## src/rtl/com_pkg.sv

```systemverilog
// ============================================================================
// com_pkg
// Shared definitions for the UART command path: responder state encodings,
// ASCII constants for hex/CR/LF framing, the command bytes already used by
// the command parser, and a helper giving the number of hex digits per word.
// ============================================================================
package com_pkg;

    typedef enum logic [3:0] {
        ST_IDLE    = 4'd0,
        ST_RD_ADDR = 4'd1,
        ST_RD_WAIT = 4'd2,
        ST_LATCH   = 4'd3,
        ST_SEND    = 4'd4,
        ST_WAIT_TX = 4'd5,
        ST_NEXT    = 4'd6,
        ST_SEND_CR = 4'd7,
        ST_SEND_LF = 4'd8
    } state_t;

    localparam logic [7:0] ASCII_SP   = 8'h20;
    localparam logic [7:0] ASCII_CR   = 8'h0D;
    localparam logic [7:0] ASCII_LF   = 8'h0A;
    localparam logic [7:0] ASCII_0    = 8'h30;
    localparam logic [7:0] ASCII_A_LC = 8'h61;

    // Command bytes understood by the command parser
    localparam logic [7:0] CMD_P_LC   = 8'h70;  // 'p'
    localparam logic [7:0] CMD_R_LC   = 8'h72;  // 'r'
    localparam logic [7:0] CMD_P_UC   = 8'h50;  // 'P'

    // Hex digits needed to print a word of the given width
    function automatic int unsigned ndig(input int unsigned width);
        return (width + 32'd3) / 32'd4;
    endfunction

endpackage

```

## src/rtl/nibble_to_ascii.sv

```systemverilog
// ============================================================================
// nibble_to_ascii
// Combinational 4-bit to lowercase ASCII hex encoder (0-9 -> '0'-'9',
// a-f -> 'a'-'f'), matching the alphabet the command parser accepts.
// Ports:
//   i_nibble  in  4  value to encode
//   o_ascii   out 8  ASCII character
// ============================================================================
module nibble_to_ascii
    import com_pkg::*;
(
    input  logic [3:0] i_nibble,
    output logic [7:0] o_ascii
);

    // Select the digit or letter range and offset into it
    always_comb begin
        if (i_nibble < 4'd10) begin
            o_ascii = ASCII_0 + {4'd0, i_nibble};
        end else begin
            o_ascii = ASCII_A_LC + {4'd0, i_nibble} - 8'd10;
        end
    end

endmodule

```

## src/rtl/mem_to_com_fsm.sv

```systemverilog
// ============================================================================
// mem_to_com_fsm
// Read-back responder: on a request (start address, word count) it reads
// words from the frame memory and sends each as lowercase hex over the UART
// TX, one byte per DV/Done handshake, words separated by a space, response
// terminated by CR LF.
// Ports:
//   clk, rst         clock, synchronous active-high reset
//   i_enable         clock enable (pulse outputs are never stretched)
//   i_start          request pulse, sampled only in IDLE
//   i_addr, i_len    start address and word count
//   o_addr_rd        memory read address
//   i_mem_data       memory read data, valid READ_LATENCY cycles after address
//   o_TX_DV          one-cycle byte-valid strobe to the UART TX
//   o_TX_Byte        byte to send, stable until the matching i_TX_Done
//   i_TX_Done        one-cycle byte-finished pulse from the UART TX
//   o_busy, o_done   request in progress / one-cycle completion pulse
//   o_state          current state for debug LEDs
// ============================================================================
module mem_to_com_fsm
    import com_pkg::*;
#(
    parameter int ADDR_WIDTH   = 17,
    parameter int DATA_WIDTH   = 12,
    parameter int DEPTH        = 76_800,
    parameter int READ_LATENCY = 1,
    parameter int LEN_WIDTH    = 8
) (
    input  logic                  clk,
    input  logic                  rst,
    input  logic                  i_enable,
    input  logic                  i_start,
    input  logic [ADDR_WIDTH-1:0] i_addr,
    input  logic [LEN_WIDTH-1:0]  i_len,
    output logic [ADDR_WIDTH-1:0] o_addr_rd,
    input  logic [DATA_WIDTH-1:0] i_mem_data,
    output logic                  o_TX_DV,
    output logic [7:0]            o_TX_Byte,
    input  logic                  i_TX_Done,
    output logic                  o_busy,
    output logic                  o_done,
    output logic [3:0]            o_state
);

    localparam int NDIG  = int'(ndig(DATA_WIDTH));
    localparam int SHW   = 4 * NDIG;
    localparam int DIG_W = (NDIG > 1) ? $clog2(NDIG) : 1;

    localparam logic [DIG_W-1:0]      TOP_DIG   = DIG_W'(NDIG - 1);
    localparam logic [DIG_W-1:0]      DIG_ONE   = {{(DIG_W-1){1'b0}}, 1'b1};
    localparam logic [LEN_WIDTH-1:0]  LEN_ZERO  = {LEN_WIDTH{1'b0}};
    localparam logic [LEN_WIDTH-1:0]  LEN_ONE   = {{(LEN_WIDTH-1){1'b0}}, 1'b1};
    localparam logic [ADDR_WIDTH-1:0] ADDR_ZERO = {ADDR_WIDTH{1'b0}};
    localparam logic [ADDR_WIDTH-1:0] ADDR_ONE  = {{(ADDR_WIDTH-1){1'b0}}, 1'b1};
    localparam logic [ADDR_WIDTH-1:0] LAST_ADDR = ADDR_WIDTH'(DEPTH - 1);
    // One extra bit so DEPTH itself is representable in the clamp compare
    localparam logic [ADDR_WIDTH:0]   DEPTH_X   = (ADDR_WIDTH + 1)'(DEPTH);
    localparam logic [1:0]            LAT_LOAD  = 2'(READ_LATENCY);

    state_t                r_state;
    logic [ADDR_WIDTH-1:0] r_addr;
    logic [LEN_WIDTH-1:0]  r_cnt;
    logic [1:0]            r_wait;
    logic [SHW-1:0]        r_shift;
    logic [DIG_W-1:0]      r_dig;
    logic                  r_sp;        // space byte in flight, NEXT follows its Done
    logic                  r_sent;      // CR/LF byte already strobed, now waiting Done
    logic                  r_done_pend; // Done that arrived while disabled
    logic [ADDR_WIDTH-1:0] r_addr_rd;
    logic                  r_tx_dv;
    logic [7:0]            r_tx_byte;
    logic                  r_busy;
    logic                  r_done;

    logic [3:0]            w_nibble;
    logic [7:0]            w_ascii;
    logic                  w_tx_done;

    assign w_nibble  = 4'(r_shift >> {r_dig, 2'b00});
    assign w_tx_done = i_TX_Done | r_done_pend;

    nibble_to_ascii u_enc (
        .i_nibble (w_nibble),
        .o_ascii  (w_ascii)
    );

    // Responder FSM with all counters and registered outputs
    always_ff @(posedge clk) begin
        if (rst) begin
            r_state     <= ST_IDLE;
            r_addr      <= ADDR_ZERO;
            r_cnt       <= LEN_ZERO;
            r_wait      <= 2'd0;
            r_shift     <= {SHW{1'b0}};
            r_dig       <= {DIG_W{1'b0}};
            r_sp        <= 1'b0;
            r_sent      <= 1'b0;
            r_done_pend <= 1'b0;
            r_addr_rd   <= ADDR_ZERO;
            r_tx_dv     <= 1'b0;
            r_tx_byte   <= 8'h00;
            r_busy      <= 1'b0;
            r_done      <= 1'b0;
        end else if (!i_enable) begin
            // Hold everything; drop pulses so they are never stretched and
            // remember a Done so the handshake is not lost.
            r_tx_dv     <= 1'b0;
            r_done      <= 1'b0;
            r_done_pend <= r_done_pend | i_TX_Done;
        end else begin
            r_tx_dv     <= 1'b0;
            r_done      <= 1'b0;
            r_done_pend <= 1'b0;
            case (r_state)
                ST_IDLE: begin
                    if (i_start) begin
                        r_addr <= ({1'b0, i_addr} >= DEPTH_X) ? ADDR_ZERO : i_addr;
                        r_cnt  <= i_len;
                        r_busy <= 1'b1;
                        r_sent <= 1'b0;
                        r_sp   <= 1'b0;
                        r_state <= (i_len != LEN_ZERO) ? ST_RD_ADDR : ST_SEND_CR;
                    end
                end
                ST_RD_ADDR: begin
                    r_addr_rd <= r_addr;
                    r_wait    <= LAT_LOAD;
                    r_state   <= ST_RD_WAIT;
                end
                ST_RD_WAIT: begin
                    r_wait <= r_wait - 2'd1;
                    if (r_wait <= 2'd1) begin
                        r_state <= ST_LATCH;
                    end
                end
                ST_LATCH: begin
                    r_shift <= SHW'(i_mem_data);
                    r_dig   <= TOP_DIG;
                    r_state <= ST_SEND;
                end
                ST_SEND: begin
                    r_tx_byte <= w_ascii;
                    r_tx_dv   <= 1'b1;
                    r_state   <= ST_WAIT_TX;
                end
                ST_WAIT_TX: begin
                    if (w_tx_done) begin
                        if (r_sp) begin
                            r_sp    <= 1'b0;
                            r_state <= ST_NEXT;
                        end else if (r_dig != {DIG_W{1'b0}}) begin
                            r_dig   <= r_dig - DIG_ONE;
                            r_state <= ST_SEND;
                        end else if (r_cnt > LEN_ONE) begin
                            // Separator goes out straight from here; its Done
                            // is awaited in this same state.
                            r_tx_byte <= ASCII_SP;
                            r_tx_dv   <= 1'b1;
                            r_sp      <= 1'b1;
                        end else begin
                            r_sent  <= 1'b0;
                            r_state <= ST_SEND_CR;
                        end
                    end
                end
                ST_NEXT: begin
                    r_addr  <= (r_addr == LAST_ADDR) ? ADDR_ZERO : r_addr + ADDR_ONE;
                    r_cnt   <= r_cnt - LEN_ONE;
                    r_state <= ST_RD_ADDR;
                end
                ST_SEND_CR: begin
                    if (!r_sent) begin
                        r_tx_byte <= ASCII_CR;
                        r_tx_dv   <= 1'b1;
                        r_sent    <= 1'b1;
                    end else if (w_tx_done) begin
                        r_sent  <= 1'b0;
                        r_state <= ST_SEND_LF;
                    end
                end
                ST_SEND_LF: begin
                    if (!r_sent) begin
                        r_tx_byte <= ASCII_LF;
                        r_tx_dv   <= 1'b1;
                        r_sent    <= 1'b1;
                    end else if (w_tx_done) begin
                        r_sent  <= 1'b0;
                        r_done  <= 1'b1;
                        r_busy  <= 1'b0;
                        r_state <= ST_IDLE;
                    end
                end
                default: begin
                    r_busy  <= 1'b0;
                    r_sent  <= 1'b0;
                    r_sp    <= 1'b0;
                    r_state <= ST_IDLE;
                end
            endcase
        end
    end

    assign o_addr_rd = r_addr_rd;
    assign o_TX_DV   = r_tx_dv;
    assign o_TX_Byte = r_tx_byte;
    assign o_busy    = r_busy;
    assign o_done    = r_done;
    assign o_state   = r_state;

endmodule

```

## config.mk

```make
export PLATFORM = ihp-sg13g2
export DESIGN_NAME = mem_to_com_fsm
export DESIGN_NICKNAME = d
export VERILOG_FILES = /design/src/rtl/com_pkg.sv /design/src/rtl/nibble_to_ascii.sv /design/src/rtl/mem_to_com_fsm.sv
export SDC_FILE = /design/constraint.sdc
export NUM_CORES = 1
export LEC_CHECK = 0
export BUFFER_PORTS_ARGS = -buffer_cell sg13g2_buf_1
export CORE_AREA = 20 20 160 163
export CTS_CLUSTER_SIZE = 4
export DETAILED_ROUTE_END_ITERATION = 7
export DIE_AREA = 0 0 180 183
export PLACE_DENSITY = 0.67
export RECOVER_POWER = 25
export SYNTH_ARGS = -nofsm -noshare
export SYNTH_HDL_FRONTEND = slang
export SYNTH_SLANG_ARGS = --single-unit
```

## constraint.sdc

```tcl
create_clock -name clk -period 1.41 [get_ports clk]
set_input_delay 0 -clock clk [delete_from_list [all_inputs] [get_ports clk]]
set_output_delay 0 -clock clk [all_outputs]
set_load 0.05 [all_outputs]
```

==> results.toml, run 1 <==
[critical_path]
crit_start = "r_cnt[2]"
critical_path_class = "reg -> reg"
cp-start-kind = "register"
critPathCaptureType = "register"
rr_startpoint = "r_cnt[2]"
crit_fanout = 4
cp.arrival_ns = 1.54
r2r_cells = 7
crit_required_ns = 1.59

[timing]
drv_fanout = 1
worstMarginPinSlew_ns = 0.315
fmax_mhz = 734
rsz0062_at_grt = "yes"
slew_viol_final = 0
finalHoldViolCount = 0
setup_violations = 0
slew_headroom_pct = 87.4
final.setup.tns_ns = 0
finalCritPeriodShare_pct = 96.6
finalCriticalPeriod_ns = 1.36
final.setup_skew_ns = 0.0134

[power_and_ir_drop]
combinationalPowerShare_pct = 7.2
ir_drop_uv = 16700
p_per_area_mw_per_mm2 = 565
power_mw = 5.94
leakagePower_nw = 614
p_sw_mw = 1.02
swShare_pct = 17.1
seqPwrFrac_pct = 50.3
intPower_mw = 4.92
pwr-share-clk_pct = 42.5

[clocking]
cts_max_level = 4
cts-root-buf = "buf_8"
tritoncts = "built"
clock-sinks = 75
clock_path_buffers = 2
clk_pin_slew_ns = 0.03
cts_buffers = 17
insertion_delay_ns = 0.30

[die]
num_io_pins = 74
core_sq_mm = 0.0195
die_h_um = 183
placementRows = 37
die_x_um = 180
taps = 0
start_util_pct = 41.5
die-area_sq_mm = 0.0329

[finish]
n_fill_cell = 1149
multiInputGateArea_sq_mm = 0.00380
drive_gt1_share_pct = 6.29
seqCellArea_sq_mm = 0.00368
n_antenna_cell = 0
area_delta_synth_final_pct = 30.0
nets = 792

[routing]
viasPerCell = 5.52
postRouteAntennaNets = 0
dr_wl_metal3_um = 7110
wl_um = 16600
drt-metal2-wl_um = 9020
num_vias = 4214
wl_per_cell_um = 21.8
firstDrtPassIters = 4
route.metal4.wl_um = 506
drt-initial-drc-count = 240
drc = 0

[synthesis]
avgSynthCellArea_sq_um = 15.2
synth_seq_cells = 75
syn_inst = 533
seq_area_frac_synth_pct = 45.4
synth_cell_type_count = 39
syn_area_sq_mm = 0.00810
ys_warn_count = 1

[global_routing]
grt_pass1_wl_um = 26800
track_usage_pct = 6.97
grt_pass1_vias = 4345
antenna_found_initial = 0
grt_overflow = 0
grt_max_degree = 17

[place]
gp_congestion = 0.523
io_buffers = 72
hpwl_um = 13100

[worst_hold_path]
hp-start = "i_TX_Done"
hold-path-cell-count = 3
hp-class = "in -> reg"

[outcome]
status = "finished with violations"
violations = "max-fanout violations"

[run]
cap_violations = 0
synthesized netlist by cell type:
cell type  count  area [sq um]
tiehi          1          7.26
nand2_1       87           631
inv_1         14          76.2
a21o_1        19           241
nor3_1        16           145
dfrbpq_1      75          3670
nor4_2         2          43.5
mux2_2         2          39.9
or2_2          2          21.8
tielo          1          7.26
or2_1          3          27.2
a221oi_1      12           174
buf_2         14           127
nand3b_1       6          76.2
buf_1         24           174
nand4_1        5          54.4
or3_2          2          29.0
nor3_2         1          16.3
buf_8          5           118
xnor2_1        3          43.5
o21ai_1       32           290
or3_1          2          25.4
nor4_1        12           131
and2_1        14           127
a21oi_2        2          29.0
and4_1         1          14.5
buf_16         1          45.4
mux2_1        11           200
inv_4          1          10.9
a21oi_1       62           562
nor2_2         2          21.8
or4_1          1          14.5
nor2b_2        1          12.7
a22oi_1       23           250
nand2b_1      13           118
nor2b_1       10          90.7
buf_4          4          58.1
nor2_1        32           232
nand3_1       15           136
flip-flops by register name, indices dropped and copies added (netlist names):
register,count
r_sp,1
r_dig,2
o_state,4
o_TX_Byte,7
r_done_pend,1
o_done,1
o_busy,1
o_TX_DV,1
o_addr_rd,17
r_addr,17
r_wait,2
r_cnt,8
r_sent,1
r_shift,12
final timing paths:
| kind | endpoint | slack (ns) |
|---|---|---|
| max reg2reg | o_state[2] | 0.05 |
| min | r_done_pend | 0.005 |
| max | o_state[2] | 0.05 |
| min reg2reg | o_TX_Byte[4] | 0.29 |
cell type report:
class	instances	area share, %
timing repair buffer	172	14.8
sequential	75	35.0
multi-input combinational	393	36.1
inverter	15	0.827
clock buffer	27	7.81
tie	76	5.24
clock inverter	5	0.258
timing repair:
item                       4_1_cts  5_1_grt
hold endpoints to repair        34        0
setup buffers                    0        3
setup endpoints to repair        0       35
hold buffers                    29        0
gates resized for setup          0        4
layout by cell type (no fill, tap or decap), types with 6 or more instances in the layout:
| cell type | n |
|---|---|
| a22oi_1 | 23 |
| tiehi | 75 |
| a21o_1 | 19 |
| nand3b_1 | 6 |
| a21oi_1 | 62 |
| and2_1 | 14 |
| nor2_1 | 32 |
| nand2_1 | 87 |
| inv_1 | 19 |
| nand3_1 | 15 |
| a221oi_1 | 12 |
| buf_16 | 16 |
| nor2b_1 | 10 |
| buf_1 | 141 |
| nand2b_1 | 13 |
| mux2_1 | 11 |
| dfrbpq_1 | 71 |
| nor4_1 | 12 |
| dlygate4sd3_1 | 29 |
| buf_2 | 7 |
| o21ai_1 | 32 |
| nor3_1 | 16 |
logic make-up (layout without fill, tap and decap cells):
| family | after synthesis | count (layout) | share of synthesized area [%] |
|---|---|---|---|
| buf+inv | 63 | 219 | 7.53 |
| other cells | 2 | 76 | 0.179 |
| mux | 13 | 13 | 2.96 |
| simple gates | 227 | 227 | 24.3 |
| flops | 75 | 75 | 45.4 |
| compound gates | 150 | 150 | 19.1 |
| xor+xnor | 3 | 3 | 0.538 |
power by group through the flow:
stage                     sequential (mW)  combinational (mW)  clock (mW)
after CTS                            2.99               0.418        2.58
after global routing                 2.99               0.472        2.67
final                                2.99               0.429        2.53
after global placement               3.01               0.360           0
after detailed placement             3.01               0.368           0
after floorplan                      3.02               0.247           0
stage by stage:
stage | worst slack (ns) | area [sq um] | hold slack (ns) | instances | util (%)
CTS | 0.00467 | 10500 | 0.0134 | 760 | 53.7
global route | -0.0198 | 10500 | 0.0265 | 763 | 53.9
finish | 0.0485 | 10500 | 0.00509 | 763 | 53.9
global placement | 0.0603 | 9170 | 0.165 | 699 | 46.9
detailed placement | 0.0340 | 9170 | 0.170 | 699 | 46.9
floorplan | 0.0144 | 8640 | 0.106 | 607 | -
routing by layer:
metal / share of wire [%] / global-route usage (%)
Metal3: 43 / 10.6
Metal2: 54 / 18.3
Metal5: 0 / 0
Metal4: 3.0 / 0
critical path, stage by stage, from the launching register on:
cell and delay [ns]:
dfrbpq_1 0.20, or4_1 0.22, nor4_2 0.19, nor2_1 0.09
a221oi_1 0.17, buf_1 0.12, mux2_2 0.18, nor2b_1 0.07
No activity file was read; power rests on OpenSTA's default activity.
==> run 2, diff against run 1 <==
--- a/config.mk
+++ b/config.mk
@@ -12,6 +12,7 @@
 export DIE_AREA = 0 0 180 183
 export PLACE_DENSITY = 0.67
 export RECOVER_POWER = 25
+export REMOVE_ABC_BUFFERS = 1
 export SYNTH_ARGS = -nofsm -noshare
 export SYNTH_HDL_FRONTEND = slang
 export SYNTH_SLANG_ARGS = --single-unit
==> constraint.sdc (replaced) <==
create_clock -name clk -period 1.41 [get_ports clk]
set_input_delay 0.2115 -clock clk [delete_from_list [all_inputs] [get_ports clk]]
set_output_delay 0.2115 -clock clk [all_outputs]
set_load 0.05 [all_outputs]
==> run 2 against run 1 <==
Compared with the run above:
- the run still ends with max-fanout violations unresolved
- power decreased by 2.0%
- sequential power hardly changed
- clock skew is 0.0077 ns lower
- flip-flop and latch count unchanged
- worst hold slack better by 0.075 ns
- first-iteration DRC count grew 14%
- fmax increased by 0.78%
- via count up 1.2%
- routed wire length increased by 1.2%
- clock-buffer cell count fell by 10
- non-clock buffer count shrank 22
- core utilization is 2.1 points lower
- largest cell class unchanged
==> results.toml, run 2 (synthesis results as in run 1) <==
[critical_path]
crit_fanout = 5
regToRegSetupSlack_ns = 0.06
cp_num_buf_inv = 1
crit_slowest_cell = "or4_1"
path_cells = "or4_1 > nor4_2 > nor2_1 > a221oi_1 > buf_1 > mux2_2 > nor2b_1"
critical_path_class = "reg -> reg"
cp_top_family = "simple AND/OR/NAND/NOR gates"
cp.arrival_ns = 1.53
crit_required_ns = 1.59
cp-start-kind = "register"
slowest_delay_ns = 0.23
reg2reg_to = "o_state[2]"
path_depth = 7
r2r_cells = 7
crit_path_end = "o_state[2]"
crit_start = "r_cnt[1]"
critPathCaptureType = "register"
rr_startpoint = "r_cnt[1]"

[global_routing]
grt_max_degree = 17
grt_pass1_vias = 4236
antenna_found_initial = 0
grt_pass1_wl_um = 26700
track_usage_pct = 6.99
grt_overflow = 0

[die]
placementRows = 37
die-area_sq_mm = 0.0329
core_sq_mm = 0.0195
taps = 0
start_util_pct = 41.5
die_x_um = 180
die_h_um = 183
num_io_pins = 74

[worst_hold_path]
hp-class = "in -> reg"

[power_and_ir_drop]
pwr-share-clk_pct = 41.9
intPower_mw = 4.81
leakagePower_nw = 634
seqPwrFrac_pct = 51.4
power_mw = 5.82
p_sw_mw = 1.01
swShare_pct = 17.3
combinationalPowerShare_pct = 6.7
p_per_area_mw_per_mm2 = 576
ir_drop_uv = 9110

[routing]
drt-initial-drc-count = 273
viasPerCell = 5.83
postRouteAntennaNets = 0
wl_per_cell_um = 23.0
wl_um = 16800
firstDrtPassIters = 4
num_vias = 4264
drc = 0

[clocking]
tritoncts = "built"
clock-sinks = 75
clk_pin_slew_ns = 0.03
cts-root-buf = "buf_8"
cts_max_level = 4
clock_path_buffers = 2
cts_buffers = 17
insertion_delay_ns = 0.30

[finish]
n_antenna_cell = 0
final_cell_mix = "127 x buf_1, 86 x nand2_1, 75 x tiehi"
final_common_cell = "buf_1"
fin_cells = 731
fin_util_pct = 51.8
nets = 770
drive_gt1_share_pct = 8.21
area_delta_synth_final_pct = 24.9

[timing]
whs_ns = 0.0797
worstMarginPinSlew_ns = 0.324
drv_fanout = 1
setup_violations = 0
slew_viol_final = 0
fmax_mhz = 740
rsz0062_at_grt = "no"
finalHoldViolCount = 0
final.setup.worst_slack_ns = 0.0590
final.setup_skew_ns = 0.00572
finalCritPeriodShare_pct = 95.8
slew_headroom_pct = 87.1
finalCriticalPeriod_ns = 1.35

[place]
dp.cells = 700
gp_congestion = 0.517
place_ws_ns = 0.0204
io_buffers = 72
hpwl_um = 13300

[outcome]
violations = "max-fanout violations"
status = "finished with violations"

[run]
cap_violations = 0
==> run 2: changes by cell type in the layout (fill, tap and decap cells not counted), sizes merged <==
cell / delta
dlygate4sd3: -29
buf: -3
==> run 2: tightest hold or removal path: stages <==
cell,delay [ns]
buf_1,0.05
nand2_1,0.03
a21oi_1,0.05
==> run 2: worst min-delay path by stage <==
stage	startpoint	to	slack [ns]	cells past startpoint
after detailed placement	o_addr_rd[14]	o_addr_rd[14]	0.29	2
after global placement	o_addr_rd[14]	o_addr_rd[14]	0.28	2
after CTS	i_mem_data[9]	r_shift[9]	0.06	3
final	i_mem_data[9]	r_shift[9]	0.08	3
after global routing	i_mem_data[9]	r_shift[9]	0.06	3
after floorplan	rst	o_TX_Byte[3]	0.26	1
==> run 2: metal layers <==
layer	share of wire, %	track usage (%)	routed length, um	vias up
Metal1	-	-	-	2236
Metal2	54	18.7	9100	1894
Metal3	42	10.2	7030	131
Metal4	4.1	0.221	690	3
Metal5	0.036	0	6	-
==> run 2: power by group through the flow <==
stage | Clock (mW) | Sequential (mW) | Combinational [mW]
global placement | 0 | 3.01 | 0.369
detailed placement | 0 | 3.02 | 0.376
finish | 2.44 | 2.99 | 0.393
floorplan | 0 | 3.03 | 0.195
global route | 2.57 | 3.00 | 0.436
CTS | 2.48 | 2.99 | 0.379
==> run 2: what timing repair did <==
action / CTS / global route
cloned: 0 / 0
setup endpoints to repair: 1 / 31
setup buffers: 0 / 9
hold buffers: 0 / 0
pin swaps: 0 / 7
resized for setup: 1 / 10
==> run 2: stage by stage <==
stage	TNS, ns	area [sq um]
finish	0	10100
global route	0	10100
CTS	0	10000
detailed placement	0	9240
global placement	0	9240
floorplan	-3.98	8110
==> run 2: area by class of cell <==
class / instances / area [sq um]
clock buffer: 17 / 749
clock inverter: 5 / 27.2
fill: 1154 / 9420
inverter: 15 / 87.1
multi-input combinational: 393 / 3800
sequential: 75 / 3680
tie: 76 / 552
timing repair buffer: 150 / 1210
==> run 3, diff against run 2 <==
--- a/config.mk
+++ b/config.mk
@@ -6,11 +6,11 @@
 export NUM_CORES = 1
 export LEC_CHECK = 0
 export BUFFER_PORTS_ARGS = -buffer_cell sg13g2_buf_1
-export CORE_AREA = 20 20 160 163
+export CORE_AREA = 20 20 142 145
 export CTS_CLUSTER_SIZE = 4
 export DETAILED_ROUTE_END_ITERATION = 7
-export DIE_AREA = 0 0 180 183
-export PLACE_DENSITY = 0.67
+export DIE_AREA = 0 0 162 165
+export PLACE_DENSITY = 0.84
 export RECOVER_POWER = 25
 export REMOVE_ABC_BUFFERS = 1
 export SYNTH_ARGS = -nofsm -noshare
==> constraint.sdc (replaced) <==
create_clock -name clk -period 1.7 [get_ports clk]
set_input_delay 0.255 -clock clk [delete_from_list [all_inputs] [get_ports clk]]
set_output_delay 0.255 -clock clk [all_outputs]
set_load 0.05 [all_outputs]
==> run 3 against run 2 <==
Compared with the run above:
- the flow still finishes with violations (max-fanout violations)
- clock skew is essentially flat
- power shrank 32%
- routed wire length shrank 6.2%
- worst hold slack gained 0.0057 ns
- non-clock buffer count shrank 27
- die area shrank 19%
- final area shrank 6.7%
- largest cell class unchanged
==> results.toml, run 3 (synthesis results as in run 1) <==
[timing]
final.setup.tns_ns = 0
finalCriticalPeriod_ns = 1.55
fmax_mhz = 646
final.setup_skew_ns = 0.00552
finalCritPeriodShare_pct = 91.0
setup_violations = 0
slew_viol_final = 0
finalHoldViolCount = 0
slew_headroom_pct = 86.2
final.setup.worst_slack_ns = 0.153
rsz0062_at_grt = "no"
worstMarginPinSlew_ns = 0.347
drv_fanout = 1

[global_routing]
grt_pass1_vias = 4108
grt_max_degree = 17
antenna_found_initial = 0
track_usage_pct = 8.25
grt_overflow = 0
grt_pass1_wl_um = 25100

[die]
die-area_sq_mm = 0.0267
placementRows = 32
start_util_pct = 55.1
taps = 0
num_io_pins = 74
die_h_um = 165
die_x_um = 162
core_sq_mm = 0.0147

[power_and_ir_drop]
p_sw_mw = 0.697
combinationalPowerShare_pct = 7.4
pwr-share-clk_pct = 30.1
swShare_pct = 17.6
seqPwrFrac_pct = 62.5
intPower_mw = 3.27
leakagePower_nw = 361
p_per_area_mw_per_mm2 = 421
ir_drop_uv = 4240

[critical_path]
cp-start-kind = "register"
crit_required_ns = 1.91
slowest_delay_ns = 0.23
cp.arrival_ns = 1.76
cp_num_buf_inv = 2
critPathCaptureType = "register"
critical_path_class = "reg -> reg"
cp_common_cell = "buf_1"
path_cells = "buf_1 > nor2b_1 > nand2_1 > buf_1 > nor4_1 > a21o_1 > a22oi_1 > nor2_1"
cp_top_family = "simple AND/OR/NAND/NOR gates"
crit_fanout = 8
crit_slowest_cell = "dfrbpq_1"

[routing]
viasPerCell = 5.86
postRouteAntennaNets = 0
drt-metal2-wl_um = 8290
firstDrtPassIters = 4
drc = 0
dr_wl_metal3_um = 6740
drt-initial-drc-count = 252
route.metal4.wl_um = 728
num_vias = 4127
wl_um = 15800
wl_per_cell_um = 22.4

[finish]
final_cell_mix = "117 x buf_1, 87 x nand2_1, 75 x dfrbpq_1, 75 x tiehi, 62 x a21oi_1"
drive_gt1_share_pct = 5.26
final_common_cell = "buf_1"
seqCellArea_sq_mm = 0.00367
nets = 743
n_antenna_cell = 0
fin_cells = 704
n_fill_cell = 808
area_delta_synth_final_pct = 16.5
multiInputGateArea_sq_mm = 0.00380

[clocking]
clk_pin_slew_ns = 0.03
cts_resized = 0
cts_buffers = 17
cts-root-buf = "buf_4"
tritoncts = "built"
clock-sinks = 75
cts_max_level = 4
insertion_delay_ns = 0.34
clock_path_buffers = 2
cts_setup_buffers = 0
hold_buffers = 0

[place]
dp.cells = 682
place_ws_ns = 0.189
gp_congestion = 0.495
hpwl_um = 12600
io_buffers = 72

[worst_hold_path]
hp-class = "in -> reg"

[outcome]
violations = "max-fanout violations"
status = "finished with violations"

[run]
cap_violations = 0
-- run 3: changes by cell type in the layout (fill, tap and decap cells not counted), moves of 3 or more --
| cell | previous run | this run |
|---|---|---|
| buf_8 | 6 | 16 |
| buf_2 | 16 | 6 |
| buf_1 | 127 | 117 |
| dfrbpq_2 | 3 | 0 |
| dfrbpq_1 | 72 | 75 |
| buf_16 | 16 | 0 |
-- run 3: power groups by stage --
stage	clock network (mW)	logic, mW	registers [mW]
after floorplan	0	0.162	2.51
after global placement	0	0.280	2.50
after detailed placement	0	0.289	2.50
after CTS	1.21	0.290	2.48
after global routing	1.28	0.329	2.48
final	1.19	0.294	2.48
-- run 3: final timing paths --
| path | startpoint | to | slack (ns) | cells after the start |
|---|---|---|---|---|
| setup / recovery | o_state[1] | r_addr[7] | 0.15 | 8 |
| setup reg to reg | o_state[1] | r_addr[7] | 0.15 | 8 |
| hold / removal | i_mem_data[4] | r_shift[4] | 0.09 | 3 |
| hold reg to reg | o_addr_rd[4] | o_addr_rd[4] | 0.29 | 2 |
-- run 3: layout make-up --
class                   instances  area share [%]
repair buffers                123            9.58
multi-input cells             393            40.2
inverters                      15           0.923
clock buffers                  17            4.16
flip-flops and latches         75            39.0
tie cells                      76            5.85
clock inverters                 5           0.289
-- run 3: layer usage --
metal / GRT usage (%) / part of all wire (%)
Metal5: 0 / 0.13
Metal3: 12.4 / 43
Metal4: 0 / 4.6
Metal2: 21.8 / 53
-- run 3: worst reg2reg max path, stage delays in order (launching register included) --
cell	delay (ns)
dfrbpq_1	0.23
buf_1	0.22
nor2b_1	0.19
nand2_1	0.19
buf_1	0.19
nor4_1	0.17
a21o_1	0.11
a22oi_1	0.07
nor2_1	0.06
-- run 3: metrics by stage --
step                power, mW  cell area (sq um)  hold slack [ns]  utilization, %
detailed placement       2.79               9020            0.287            61.4
CTS                      3.98               9430           0.0718            64.2
finish                   3.97               9430           0.0854            64.2
global route             4.09               9430           0.0563            64.2
global placement         2.78               9020            0.284            61.4
floorplan                2.67               8110            0.271               -
